## src/rtl/fir_sample_streamer.sv

```systemverilog
// AHB-Lite master feeding a FIR accelerator from a sample stream:
// write sample, poll status until idle, read result, emit it downstream.
module fir_sample_streamer #(
    parameter logic [3:0]  STATUS_ADDR = 4'h0,
    parameter logic [3:0]  RESULT_ADDR = 4'h2,
    parameter logic [3:0]  SAMPLE_ADDR = 4'h4,
    parameter int unsigned MAX_POLLS   = 16
) (
    input  logic        clk,
    input  logic        rst,
    input  logic        sample_valid,
    input  logic [15:0] sample_data,
    output logic        sample_ready,
    output logic        result_valid,
    output logic [15:0] result_data,
    input  logic        result_ready,
    output logic [3:0]  haddr,
    output logic        hsize,
    output logic [1:0]  htrans,
    output logic        hwrite,
    output logic [15:0] hwdata,
    input  logic [15:0] hrdata,
    input  logic        hresp,
    input  logic        hready,
    output logic        err,
    input  logic        clear_err,
    output logic [15:0] sample_count
);

    localparam int unsigned POLL_W       = (MAX_POLLS > 1) ? $clog2(MAX_POLLS) : 1;
    localparam logic [1:0] HTRANS_IDLE   = 2'b00;
    localparam logic [1:0] HTRANS_NONSEQ = 2'b10;

    typedef enum logic [3:0] {
        S_IDLE,
        S_WR_ADDR,
        S_WR_DATA,
        S_POLL_ADDR,
        S_POLL_DATA,
        S_RES_ADDR,
        S_RES_DATA,
        S_OUT,
        S_ERROR
    } state_t;

    state_t              state, state_next;
    logic [POLL_W-1:0]   poll_cnt, poll_cnt_next;
    logic                sample_ready_next;
    logic                result_valid_next;
    logic [15:0]         result_data_next;
    logic [3:0]          haddr_next;
    logic [1:0]          htrans_next;
    logic                hwrite_next;
    logic [15:0]         hwdata_next;
    logic                err_next;
    logic [15:0]         sample_count_next;

    // Only halfword transfers are ever issued.
    assign hsize = 1'b1;

    always_ff @(posedge clk or posedge rst) begin
        if (rst) begin
            state        <= S_IDLE;
            poll_cnt     <= '0;
            sample_ready <= 1'b0;
            result_valid <= 1'b0;
            result_data  <= '0;
            haddr        <= '0;
            htrans       <= HTRANS_IDLE;
            hwrite       <= 1'b0;
            hwdata       <= '0;
            err          <= 1'b0;
            sample_count <= '0;
        end else begin
            state        <= state_next;
            poll_cnt     <= poll_cnt_next;
            sample_ready <= sample_ready_next;
            result_valid <= result_valid_next;
            result_data  <= result_data_next;
            haddr        <= haddr_next;
            htrans       <= htrans_next;
            hwrite       <= hwrite_next;
            hwdata       <= hwdata_next;
            err          <= err_next;
            sample_count <= sample_count_next;
        end
    end

    // Next-state logic; bus and stream outputs are registered decodes of the next state.
    always_comb begin
        state_next        = state;
        poll_cnt_next     = poll_cnt;
        result_data_next  = result_data;
        hwdata_next       = hwdata;
        sample_count_next = sample_count;
        haddr_next        = haddr;

        case (state)
            S_IDLE: begin
                if (sample_ready && sample_valid) begin
                    hwdata_next = sample_data;
                    state_next  = S_WR_ADDR;
                end
            end
            S_WR_ADDR: begin
                if (hready) state_next = S_WR_DATA;
            end
            S_WR_DATA: begin
                if (hready) begin
                    if (hresp) begin
                        state_next = S_ERROR;
                    end else begin
                        poll_cnt_next = '0;
                        state_next    = S_POLL_ADDR;
                    end
                end
            end
            S_POLL_ADDR: begin
                if (hready) state_next = S_POLL_DATA;
            end
            S_POLL_DATA: begin
                // Bus error outranks anything the status word says.
                if (hready) begin
                    if (hresp || hrdata[8]) begin
                        state_next = S_ERROR;
                    end else if (hrdata[0]) begin
                        if (poll_cnt == POLL_W'(MAX_POLLS - 1)) begin
                            state_next = S_ERROR;
                        end else begin
                            poll_cnt_next = poll_cnt + POLL_W'(1);
                            state_next    = S_POLL_ADDR;
                        end
                    end else begin
                        state_next = S_RES_ADDR;
                    end
                end
            end
            S_RES_ADDR: begin
                if (hready) state_next = S_RES_DATA;
            end
            S_RES_DATA: begin
                if (hready) begin
                    if (hresp) begin
                        state_next = S_ERROR;
                    end else begin
                        result_data_next = hrdata;
                        state_next       = S_OUT;
                    end
                end
            end
            S_OUT: begin
                if (result_ready) begin
                    sample_count_next = sample_count + 16'd1;
                    state_next        = S_IDLE;
                end
            end
            S_ERROR: begin
                if (clear_err) state_next = S_IDLE;
            end
            default: state_next = S_IDLE;
        endcase

        case (state_next)
            S_WR_ADDR:   haddr_next = SAMPLE_ADDR;
            S_POLL_ADDR: haddr_next = STATUS_ADDR;
            S_RES_ADDR:  haddr_next = RESULT_ADDR;
            default:     haddr_next = haddr;
        endcase

        htrans_next = (state_next == S_WR_ADDR || state_next == S_POLL_ADDR ||
                       state_next == S_RES_ADDR) ? HTRANS_NONSEQ : HTRANS_IDLE;
        hwrite_next       = (state_next == S_WR_ADDR);
        sample_ready_next = (state_next == S_IDLE);
        result_valid_next = (state_next == S_OUT);
        err_next          = (state_next == S_ERROR);
    end

endmodule

```

## config.mk

```make
export PLATFORM = asap7
export DESIGN_NAME = fir_sample_streamer
export DESIGN_NICKNAME = d
export VERILOG_FILES = /design/src/rtl/fir_sample_streamer.sv
export SDC_FILE = /design/constraint.sdc
export NUM_CORES = 1
export LEC_CHECK = 0
export ABC_CLOCK_PERIOD_IN_PS = 520
export BUFFER_PORTS_ARGS = -buffer_cell BUFx2_ASAP7_75t_R
export CAP_MARGIN = 20
export CORE_ASPECT_RATIO = 1.1
export CORE_MARGIN = 1.2
export CORE_UTILIZATION = 48
export CORNER = WC
export DETAILED_ROUTE_END_ITERATION = 8
export GPL_ROUTABILITY_DRIVEN = 0
export PLACE_DENSITY = 0.81
export SKIP_LAST_GASP = 1
export SYNTH_ARGS = -nofsm -noshare
export SYNTH_HDL_FRONTEND = slang
export SYNTH_SLANG_ARGS = --single-unit
```

## constraint.sdc

```tcl
# times in ps, capacitances in fF
create_clock -name clk -period 520 [get_ports clk]
set_input_delay 26 -clock clk [delete_from_list [all_inputs] [get_ports clk]]
set_output_delay 26 -clock clk [all_outputs]
set_load 1 [all_outputs]
```

Yosys cells after proc, flatten, opt, wreduce, memory -nomap -nowiden
Cells that the tools add are included.
{ "classes": {"n_mul": 0, "bitwise": 1, "muxes": 24, "n_lt_le_gt_ge": 0, "n_reduce_logical": 12, "div": 0, "n_shift": 0, "eq_ne": 20, "n_addsub": 2} }
{ "ops": {"columns": ["op", "count"], "rows": [
  ["2-to-1 mux 4 bit", 20],
  ["case mux 4 bit (9 select lines)", 1],
  ["== test 4 x 3 -> 1 bit, second input constant", 6],
  ["adder 16 x 1 -> 16 bit, second input constant", 1],
  ["== test 4 x 2 -> 1 bit, second input constant", 3],
  ["== test 4 bit, second input constant", 3],
  ["inequality test 2 bit, second input constant", 6],
  ["case mux 4 bit (3 select lines)", 1],
  ["== test 4 x 1 -> 1 bit, second input constant", 2],
  ["zero test 4 bit", 2],
  ["case mux 4 bit (2 select lines)", 1],
  ["AND reduction 7 bit", 1],
  ["adder 4 x 1 -> 4 bit, second input constant", 1],
  ["AND reduction 2 bit", 2],
  ["logical OR 1 bit", 3],
  ["AND reduction 3 bit", 1],
  ["nonzero test 3 bit", 1],
  ["2-to-1 mux 2 bit", 1],
  ["nonzero test 2 bit", 1],
  ["logical AND 1 bit", 1],
  ["NOT 1 bit", 1]
]} }
{ "word_totals": {"romBits": 0, "word_cells": 70, "latch_bits": 0, "regBits": 66, "inputBits": 39, "mem_bits_rw": 0, "output_inout_bits": 59, "n_memories": 0} }

Depth between registers and ports, before layout
Gate-level depths: netlist (run 1).
{ "logic_depth": {"depth_word": 10, "mapped_depth": 9, "ltp_nobuf": 7} }

Worst setup path after synthesis (run 1)
OpenSTA, ideal clock, no wires.
{ "synth_timing": {"path_type": "register to register", "startpoint": "register state[1]", "endpoint": "register sample_count[15]", "synth_period_minus_slack_ps": 566.5, "setup_time_ps": 37.3, "arrival_ps": 529.2, "slack_ps": -46.5, "required_ps": 482.7, "stages_incl_launch_ff": 10, "cell_sequence": "DFFASRHQNx1 > BUFx6f > OR2x2 > OR5x1 > OR3x1 > BUFx6f > OR5x1 > BUFx3 > OR4x1 > XNOR2x1"} }
{ "synth_between": {"elab_chain_cells": 2} }
{ "synth_rtl": {"columns": ["element", "line_no", "source"], "rows": [
  ["start: declaration", "46", "state_t state, state_next;"],
  ["start signal: assignment", "75", "state <= state_next;"],
  ["== test 4 x 3 -> 1 bit", "98", "case (state)"],
  ["AND reduction 2 bit (no source line)", null, null],
  ["end signal: assignment", "85", "sample_count <= sample_count_next;"],
  ["end: declaration", "27", "output logic [15:0] sample_count"]
]} }
Every way passes these cells.
A chain may end at the register's enable or synchronous reset.

Worst setup path in the final report (run 1)
{ "layout_timing": {"startpoint": "register state[2]", "endpoint": "register hwdata[3]"} }
{ "layout_between": {"elab_chain_cells": 2} }
{ "layout_rtl": {"columns": ["element", "line_no", "source"], "rows": [
  ["zero test 4 bit", "98", null],
  ["AND reduction 2 bit (no source line)", null, null],
  ["end signal: assignment", "83", "hwdata <= hwdata_next;"],
  ["end: declaration", "21", "output logic [15:0] hwdata,"]
]} }
Every way passes these cells.

==> results of run 1 <==
state kept, by name, indices dropped and copies added (netlist names):
signal / cells
hwdata: 16
result_data: 16
sample_count: 16
poll_cnt: 4
state: 3
haddr: 2
err: 1
htrans: 1
hwrite: 1
result_valid: 1
sample_ready: 1
layer usage:
metal  wire [µm]  global-route usage (%)  up-vias
M1             -                       -     1367
M2           339                    17.0     1966
M3           500                    17.3      238
M4            95                    3.14       70
M5            58                    4.12        2
M6             0                       0        0
M7             0                       0        -
cell type report:
| class | count | area (µm²) | area share (%) |
|---|---|---|---|
| Tap cell | 74 | 2.16 | 3.50 |
| Tie cell | 66 | 2.89 | 4.68 |
| Clock inverter | 1 | 0.0729 | 0.118 |
| Inverter | 68 | 3.00 | 4.87 |
| Timing Repair Buffer | 159 | 11.6 | 18.8 |
| Sequential cell | 62 | 23.5 | 38.1 |
| Multi-Input combinational cell | 163 | 16.8 | 27.2 |
| Clock buffer | 15 | 1.69 | 2.74 |
power groups by stage:
stage | logic, mW | registers (mW) | clock network (mW)
after floorplan | 0.155 | 0.185 | 0
after global placement | 0.209 | 0.186 | 0
after detailed placement | 0.213 | 0.187 | 0
after global routing | 0.231 | 0.186 | 0.0874
final | 0.219 | 0.184 | 0.0830
after CTS | 0.219 | 0.184 | 0.0837
path summary, 6_finish.rpt:
path                       depth (start not counted)             start  slack [ps]                to
max                                                6          state[2]          27         hwdata[3]
min                                                3               rst           5  sample_count[14]
max reg2reg                                        6          state[2]          27         hwdata[3]
min reg2reg                                        2  sample_count[15]         100  sample_count[15]
max in group asynchronous                          4               rst         363    result_data[3]
min in group clk                                   4   sample_data[11]           8        hwdata[11]
layout by cell type, fill, tap and decap left out:
master,instances
BUFx2,169
INVx1,67
TIEHIx1,63
DFFASRHQNx1,62
OA21x2,39
AO21x1,24
OR2x2,20
OR3x1,10
XNOR2x2,10
AND3x1,9
AND2x2,8
OAI21x1,7
AND4x1,6
NOR2x1,6
OR5x1,5
NAND2x1,4
AND5x1,3
OR4x1,3
TIELOx1,3
BUFx10,3
NOR3x1,2
AO221x1,2
INVx3,2
BUFx8,2
OAI22x1,1
XNOR2x1,1
AO211x2,1
AO32x1,1
AO22x1,1
logic make-up after synthesis:
| kind of cell | after synthesis | synth area share, % |
|---|---|---|
| simple gates | 76 | 15.9 |
| buf+inv | 87 | 10.2 |
| other cells | 2 | 0.195 |
| xor+xnor | 11 | 3.96 |
| compound gates | 76 | 17.4 |
| flops | 62 | 52.3 |
what timing repair did:
item | 4_1_cts | 5_1_grt
hold endpoints to repair | 84 | 6
setup endpoints to repair | 0 | 0
hold buffers | 50 | 6
worst max-delay path: cells and delay by family (launching register included):
family | cells | cell delay (ps)
AND/OR/NAND/NOR | 2 | 170
buffers and inverters | 3 | 158
flip-flops | 1 | 98
AO/OA/AOI/OAI | 1 | 33
==> results.ini, run 1 <==
[critical_path]
critPathCaptureType=register
cp_max_fo=18
max_stage_delay_ps=111
cpMostUsedCell=BUFx2
crit_chain=BUFx2, INVx1, BUFx2, OR5x1, OR2x2, OA21x2
required_ps=584
worstSetupPathType=register to register
crit_slowest_cell=OR5x1
critical_path.startpoint_type=register
critPathArrivalTime_ps=557

[timing]
fmax_ghz=2.03
skew_ps=8.03
setup_tns_ps=0
rsz0062_at_grt=no
worst_pin_slew_ps=243
period_minus_slack_ps=493
setup_violations=0
fin_crit_sh_pct=94.8
final-hold-violation-count=0
fin_ws_ps=26.8
holdWs_ps=4.76
final_max_slew_viol_count=0
relSlewSlack_pct=24.1

[detailed_routing]
antenna_left=0
viasPerCell=5.99
wire_per_inst_um=1.63
firstDrtPassIters=3
drt_iter0_drc=123
drc=0
wl_um=994
vias=3643

[placed_design]
place_inst=536
place_ws_ps=35.3
placed_cell_area_um2=55.8
numPortBuffers=93
post-dp-hpwl_um=715

[clock_tree]
cts_setup_buffers=0
htree_num_levels=3
cts_tree=built
path_clk_slew_ps=50
cts_sinks=62
clk_latency_ps=94
cts_resized=0
clk_path_buf_depth=2
cts-root-buf=BUFx2
cts_buffers=9

[finish]
fin_cells=608
num_antenna_cells=0
final_util_pct=67.2
area_growth_pct=37.2
nFillCells=475
stdcell_area_um2=61.7
drive_above_1_share_pct=47.6
fin_nets=568

[floorplanning]
ios=98
core_um2=91.7
rows=37
die_y_um=12.5
die_w_um=11.6
die_area_um2=146
start_util_pct=49.0

[logic_synthesis]
ys.flop_type=DFFASRHQNx1
synth_seq_cells=62
ys_seq_area_share_pct=52.3
synth_top_area_share_pct=52.3
yosysMostFrequentCell=INVx1
syn-cell-area_um2=44.9
synth_area_leader_cell=DFFASRHQNx1
yosysWarnings=1
async_reset_ff_share_pct=100
synth_cell_types=28
syn_area_per_cell_um2=0.143
yosys-top-cells-count=68 x INVx1, 62 x DFFASRHQNx1, 39 x OA21x2, 24 x AO21x1, 20 x OR2x2
synthCells=314
yosys-top-cells-area=DFFASRHQNx1 52%, OA21x2 8.9%, INVx1 6.6%

[power_and_ir_drop]
seq_power_share_pct=37.8
finalPower_uw=486
power.density_nw_per_um2=7880
p_clk_share_pct=17.1
power.switching_uw=160
ir_drop_mv=2.97
sw_frac_of_total_pct=33.0
p_leak_nw=572
internal-power_uw=325
p_comb_share_pct=45.1

[worst_hold_path]
hold_path_class=input pin to asynchronous set/reset pin

[global_routing]
grt_usage_pct=8.46
grt_start_max_net_pins=53
grt_pass1_wl_um=1610
grt_overflow=0
grt_pass1_vias=3510

[run]
max-cap-violations=0

[status]
status=finished clean

(Power assumes the default switching activity.)
==> run 2, diff against run 1 <==
--- a/config.mk
+++ b/config.mk
@@ -5,16 +5,16 @@
 export SDC_FILE = /design/constraint.sdc
 export NUM_CORES = 1
 export LEC_CHECK = 0
-export ABC_CLOCK_PERIOD_IN_PS = 520
+export ABC_CLOCK_PERIOD_IN_PS = 550
 export BUFFER_PORTS_ARGS = -buffer_cell BUFx2_ASAP7_75t_R
 export CAP_MARGIN = 20
 export CORE_ASPECT_RATIO = 1.1
 export CORE_MARGIN = 1.2
-export CORE_UTILIZATION = 48
+export CORE_UTILIZATION = 53
 export CORNER = WC
 export DETAILED_ROUTE_END_ITERATION = 8
 export GPL_ROUTABILITY_DRIVEN = 0
-export PLACE_DENSITY = 0.81
+export PLACE_DENSITY = 0.84
 export SKIP_LAST_GASP = 1
 export SYNTH_ARGS = -nofsm -noshare
 export SYNTH_HDL_FRONTEND = slang
==> constraint.sdc (replaced) <==
# times in ps, capacitances in fF
create_clock -name clk -period 550 [get_ports clk]
set_input_delay 27.5 -clock clk [delete_from_list [all_inputs] [get_ports clk]]
set_output_delay 27.5 -clock clk [all_outputs]
set_load 1 [all_outputs]
==> run 2 against run 1 <==
Count of clock-buffer cells in the layout fell by 1. Sequential share of layout area rose by 0.50 points. Die area fell by 7.6%. Clock skew rose by 0.27 ps. Cell area fell by 1.3%. Core utilization rose by 6.8 points. Cell count fell by 1.6%. First-iteration DRC count fell by 20%. Sequential power fell by 5%. Register-to-register slack improved by 6 ps. Combinational power fell by 6%.
==> results.ini, run 2 (synthesis results as in run 1) <==
[floorplanning]
rows=35  ; -5.4%
core_um2=82.2  ; -10%
die_w_um=11.2  ; -3.8%
ios=98  ; unchanged
die_y_um=12.1  ; -3.9%
die_area_um2=135  ; -7.6%
start_util_pct=54.7  ; +5.7 points

[detailed_routing]
wire_per_inst_um=1.61  ; -1.6%
wl_um=962  ; -3.2%
antenna_left=0  ; unchanged
viasPerCell=5.93  ; -1.1%
firstDrtPassIters=4  ; +1
drc=0  ; unchanged
drt_iter0_drc=99  ; -20%
vias=3544  ; -2.7%

[global_routing]
grt_overflow=0  ; unchanged
grt_usage_pct=8.81  ; +0.35 points
grt_pass1_vias=3482  ; -0.80%
grt_start_max_net_pins=51  ; -3.8%
grt_pass1_wl_um=1550  ; -3.5%

[clock_tree]
path_clk_slew_ps=48  ; -2 ps
cts_buffers=9  ; unchanged
cts_setup_buffers=0  ; unchanged
cts_resized=0  ; unchanged
cts_tree=built
htree_num_levels=3  ; unchanged
clk_path_buf_depth=2  ; unchanged
cts-root-buf=BUFx2
clk_latency_ps=91  ; -3 ps
cts_hold_buffers=50  ; unchanged
cts_sinks=62  ; unchanged

[critical_path]
worstSetupPathType=register to register
critical_path.startpoint_type=register
critPathArrivalTime_ps=579  ; +23 ps
critPathCaptureType=register
worstReg2RegEnd=sample_count[13]
required_ps=612  ; +29 ps
reg2reg_from=state[1]
crit_slowest_cell=DFFASRHQNx1
max_stage_delay_ps=102  ; -9 ps
cp_max_fo=6  ; -12
cpMostUsedCell=OR5x1
crit_chain=OR2x2, OR5x1, OR3x1, OR5x1, BUFx2, OAI21x1, OA21x2
reg2reg_depth=7  ; +1
r2r_slack_ps=33  ; +6 ps

[timing]
period_minus_slack_ps=517  ; +23.8 ps
fin_crit_sh_pct=94.0  ; -0.85 points
worst_pin_slew_ps=218  ; -24.8 ps
fmax_ghz=1.93  ; -4.6%
skew_ps=8.30  ; +0.271 ps
fin_ws_ps=33.0  ; +6.20 ps
final_max_slew_viol_count=0  ; unchanged
relSlewSlack_pct=31.8  ; +7.7 points
holdWs_ps=6.71  ; +1.95 ps
rsz0062_at_grt=no
setup_tns_ps=0  ; unchanged
setup_violations=0  ; unchanged
final-hold-violation-count=0  ; unchanged

[finish]
final_cell_mix=164 x BUFx2, 67 x INVx1, 63 x TIEHIx1, 62 x DFFASRHQNx1, 39 x OA21x2
drive_above_1_share_pct=47.0  ; -0.60 points
mostFrequentLayoutCell=BUFx2
num_antenna_cells=0  ; unchanged
top_regs=hwdata: 16 flops, result_data: 16 flops, sample_count: 16 flops
stdcell_area_um2=60.9  ; -1.3%
final_util_pct=74.1  ; +6.8 points
area_growth_pct=35.4
fin_nets=562  ; -1.1%

[status]
status=finished clean

[worst_hold_path]
hold_path_class=input pin to asynchronous set/reset pin

[placed_design]
numPortBuffers=93  ; unchanged
place_ws_ps=46.2  ; +10.9 ps
placed_cell_area_um2=55.7  ; -0.21%
post-dp-hpwl_um=687  ; -3.8%

[power_and_ir_drop]
power.density_nw_per_um2=7360  ; -6.7%
p_leak_nw=560  ; -2.1%
ir_drop_mv=2.16  ; -27%

[run]
max-cap-violations=0  ; unchanged

run 2: cell types whose count changed in the layout (fill, tap and decap cells not counted), sizes merged:
cell  change
BUF       -7
INV       +1
run 2: metal layers:
layer / track usage [%] / vias up / routed length (µm)
M1: - / 1354 / -
M2: 17.6 / 1910 / 312
M3: 18.7 / 215 / 505
M4: 2.62 / 65 / 87
M5: 4.09 / 0 / 57
M6: 0 / 0 / 0
M7: 0 / - / 0
run 2: where the power goes:
group          switching, mW  internal [mW]
logic                 0.0955          0.109
registers             0.0182          0.155
clock network         0.0360         0.0323
total                  0.150          0.297
run 2: worst max-delay path, delay by kind of cell (launching register included):
| family | cells | cell delay, ps |
|---|---|---|
| compound gates | 2 | 59 |
| buf+inv | 1 | 48 |
| flops | 1 | 102 |
| simple gates | 4 | 278 |
run 2: how the worst max path moves through the flow:
stage,from,endpoint,cells after the start
2_1_floorplan,state[2],sample_count[15],9
3_3_place_gp,state[1],sample_count[6],7
3_5_place_dp,state[1],sample_count[13],7
4_1_cts,state[1],sample_count[13],7
5_1_grt,state[1],sample_count[13],7
6_report,state[1],sample_count[13],7
run 2: layout make-up:
class	count	area, µm²
Clock buffer	14	1.36
Sequential cell	62	23.5
Timing Repair Buffer	153	11.2
Inverter	68	3.00
Fill cell	438	21.3
Clock inverter	2	0.160
Tap cell	70	2.04
Tie cell	66	2.89
Multi-Input combinational cell	163	16.8
run 2: stage by stage:
| stage | power, mW | cells |
|---|---|---|
| final | 0.448 | 598 |
| after CTS | 0.449 | 598 |
| after global routing | 0.465 | 598 |
| after global placement | 0.373 | 532 |
| after floorplan | 0.322 | 378 |
| after detailed placement | 0.377 | 532 |
==> run 3, diff against run 2 <==
--- a/config.mk
+++ b/config.mk
@@ -5,7 +5,7 @@
 export SDC_FILE = /design/constraint.sdc
 export NUM_CORES = 1
 export LEC_CHECK = 0
-export ABC_CLOCK_PERIOD_IN_PS = 550
+export ABC_CLOCK_PERIOD_IN_PS = 560
 export BUFFER_PORTS_ARGS = -buffer_cell BUFx2_ASAP7_75t_R
 export CAP_MARGIN = 20
 export CORE_ASPECT_RATIO = 1.1
==> constraint.sdc (replaced) <==
# times in ps, capacitances in fF
create_clock -name clk -period 560 [get_ports clk]
set_input_delay 28 -clock clk [delete_from_list [all_inputs] [get_ports clk]]
set_output_delay 28 -clock clk [all_outputs]
set_load 1 [all_outputs]
==> run 3 against run 2 <==
Count of clock-buffer cells in the layout unchanged. Combinational power is essentially flat. Sequential cell count unchanged. Critical path type unchanged. Largest cell class unchanged. Worst hold slack improved by 1.6 ps. Sequential share of layout area down 0.33 points. Register-to-register slack improved by 18 ps. Clock skew grew 0.72 ps.
==> results.ini, run 3 (synthesis results as in run 1) <==
[status]
status=finished clean

[timing]
skew_ps=9.03  ; +0.724 ps
period_minus_slack_ps=509  ; -7.92 ps
final_max_slew_viol_count=0  ; unchanged
fin_crit_sh_pct=90.9  ; -3.1 points
worst_pin_slew_ps=218  ; -0.452 ps
fin_ws_ps=50.9  ; +17.9 ps
relSlewSlack_pct=32.0  ; +0.14 points
fmax_ghz=1.96  ; +1.6%
final-hold-violation-count=0  ; unchanged
holdWs_ps=8.29  ; +1.58 ps
setup_violations=0  ; unchanged
rsz0062_at_grt=no

[global_routing]
grt_overflow=0  ; unchanged
use_m3_pct=18.4  ; -0.29 points
grt_start_max_net_pins=48  ; -5.9%
grt_use_m2_pct=18.8  ; +1.3 points
grt_pass1_wl_um=1590  ; +2.3%
busiest_layer=M2
gr-usage-m4_pct=2.56  ; -0.060 points
grt_pass1_vias=3462  ; -0.57%
grt_usage_pct=9.06  ; +0.26 points

[floorplanning]
start_util_pct=54.7  ; unchanged
die_area_um2=135  ; unchanged
rows=35  ; unchanged
ios=98  ; unchanged
die_w_um=11.2  ; unchanged
die_y_um=12.1  ; unchanged
core_um2=82.2  ; unchanged

[clock_tree]
path_clk_slew_ps=50  ; +3 ps
cts_buffers=9  ; unchanged
cts_sinks=62  ; unchanged
clk_latency_ps=94  ; +3 ps
htree_num_levels=3  ; unchanged
cts-root-buf=BUFx2
cts_tree=built
cts_resized=0  ; unchanged
clk_path_buf_depth=2  ; unchanged

[detailed_routing]
drt_iter0_drc=121  ; +22%
vias=3556  ; +0.34%
firstDrtPassIters=4  ; unchanged
m4WireLength_um=98  ; +13%
antenna_left=0  ; unchanged
m2Wirelength_um=319  ; +2.2%
wl_um=978  ; +1.7%
viasPerCell=5.89  ; -0.66%
wire_per_inst_um=1.62  ; +0.65%
wl_m3_um=503  ; -0.40%
drc=0  ; unchanged

[finish]
stdcell_area_um2=61.4  ; +0.86%
top_regs=hwdata: 16 flops, result_data: 16 flops, sample_count: 16 flops
drive_above_1_share_pct=47.6  ; +0.60 points
fin_cells=604  ; +1.0%
fin_nets=568  ; +1.1%
mostFrequentLayoutCell=BUFx2
nFillCells=416  ; -5.0%
area_growth_pct=36.6
final_util_pct=74.7  ; +0.64 points
num_antenna_cells=0  ; unchanged
final_cell_mix=169 x BUFx2, 67 x INVx1, 63 x TIEHIx1, 62 x DFFASRHQNx1, 39 x OA21x2

[power_and_ir_drop]
power.density_nw_per_um2=7230  ; -1.7%
p_leak_nw=568  ; +1.4%
ir_drop_mv=2.22  ; +3.1%

[placed_design]
placed_cell_area_um2=55.7  ; unchanged
place_ws_ps=58.9  ; +12.6 ps
numPortBuffers=93  ; unchanged
place_inst=532  ; unchanged
post-dp-hpwl_um=684  ; -0.54%

[critical_path]
cp_max_fo=6  ; unchanged
worstSetupPathType=register to register
critical_path.startpoint_type=register
critPathCaptureType=register
required_ps=625  ; +13 ps
critPathArrivalTime_ps=574  ; -5 ps

[run]
max-cap-violations=0  ; unchanged

[worst_hold_path]
hold_path_class=input pin to register

==> run 3: cell types whose count changed in the layout (fill, tap and decap cells not counted) <==
cell   change
BUFx8      +1
INVx3      +1
INVx4      -1
BUFx2      +5
==> run 3: stage by stage <==
step / power (mW) / setup TNS (ps)
final: 0.444 / 0
after global routing: 0.461 / 0
after CTS: 0.443 / 0
after detailed placement: 0.370 / 0
after global placement: 0.367 / 0
after floorplan: 0.316 / -2.51
==> run 3: final timing paths <==
kind	cells after the start	from	endpoint	slack (ps)
worst max register to register	7	state[1]	sample_count[12]	51
worst max-delay path	7	state[1]	sample_count[12]	51
max in group asynchronous	5	rst	sample_count[1]	353
worst min register to register	2	sample_count[15]	sample_count[15]	101
min in group asynchronous	4	rst	sample_count[7]	26
worst min-delay path	4	sample_data[12]	hwdata[12]	8
==> run 3: power by group <==
part	internal, mW	switching [mW]	total (mW)	leakage [nW]
clock network	0.0350	0.0359	0.0709	25.7
registers	0.153	0.0180	0.171	147
logic	0.108	0.0936	0.202	395
==> run 3: final cells by class <==
class	instances	area, µm²	area share [%]
Clock buffer	14	1.46	2.38
Clock inverter	2	0.146	0.238
Inverter	68	3.00	4.89
Multi-Input combinational cell	163	16.8	27.3
Sequential cell	62	23.5	38.3
Tap cell	70	2.04	3.33
Tie cell	66	2.89	4.70
Timing Repair Buffer	159	11.6	18.9
==> run 3: worst max-delay path, stage by stage (launching register included) <==
cell,delay [ps]
DFFASRHQNx1,101
OR2x2,42
OR5x1,86
OR3x1,67
OR5x1,79
BUFx2,48
OAI21x1,21
OA21x2,36
==> run 3: repair_timing <==
action | 4_1_cts | 5_1_grt
setup buffers | 0 | 0
hold buffers | 50 | 6
endpoints found under the hold margin | 79 | 9
==> run 3: routing by layer <==
| layer | vias up | share of wire (%) |
|---|---|---|
| M5 | 0 | 5.7 |
| M4 | 63 | 10 |
| M3 | 248 | 51 |
| M6 | 0 | 0 |
| M2 | 1879 | 33 |
| M1 | 1366 | - |
| M7 | - | 0 |
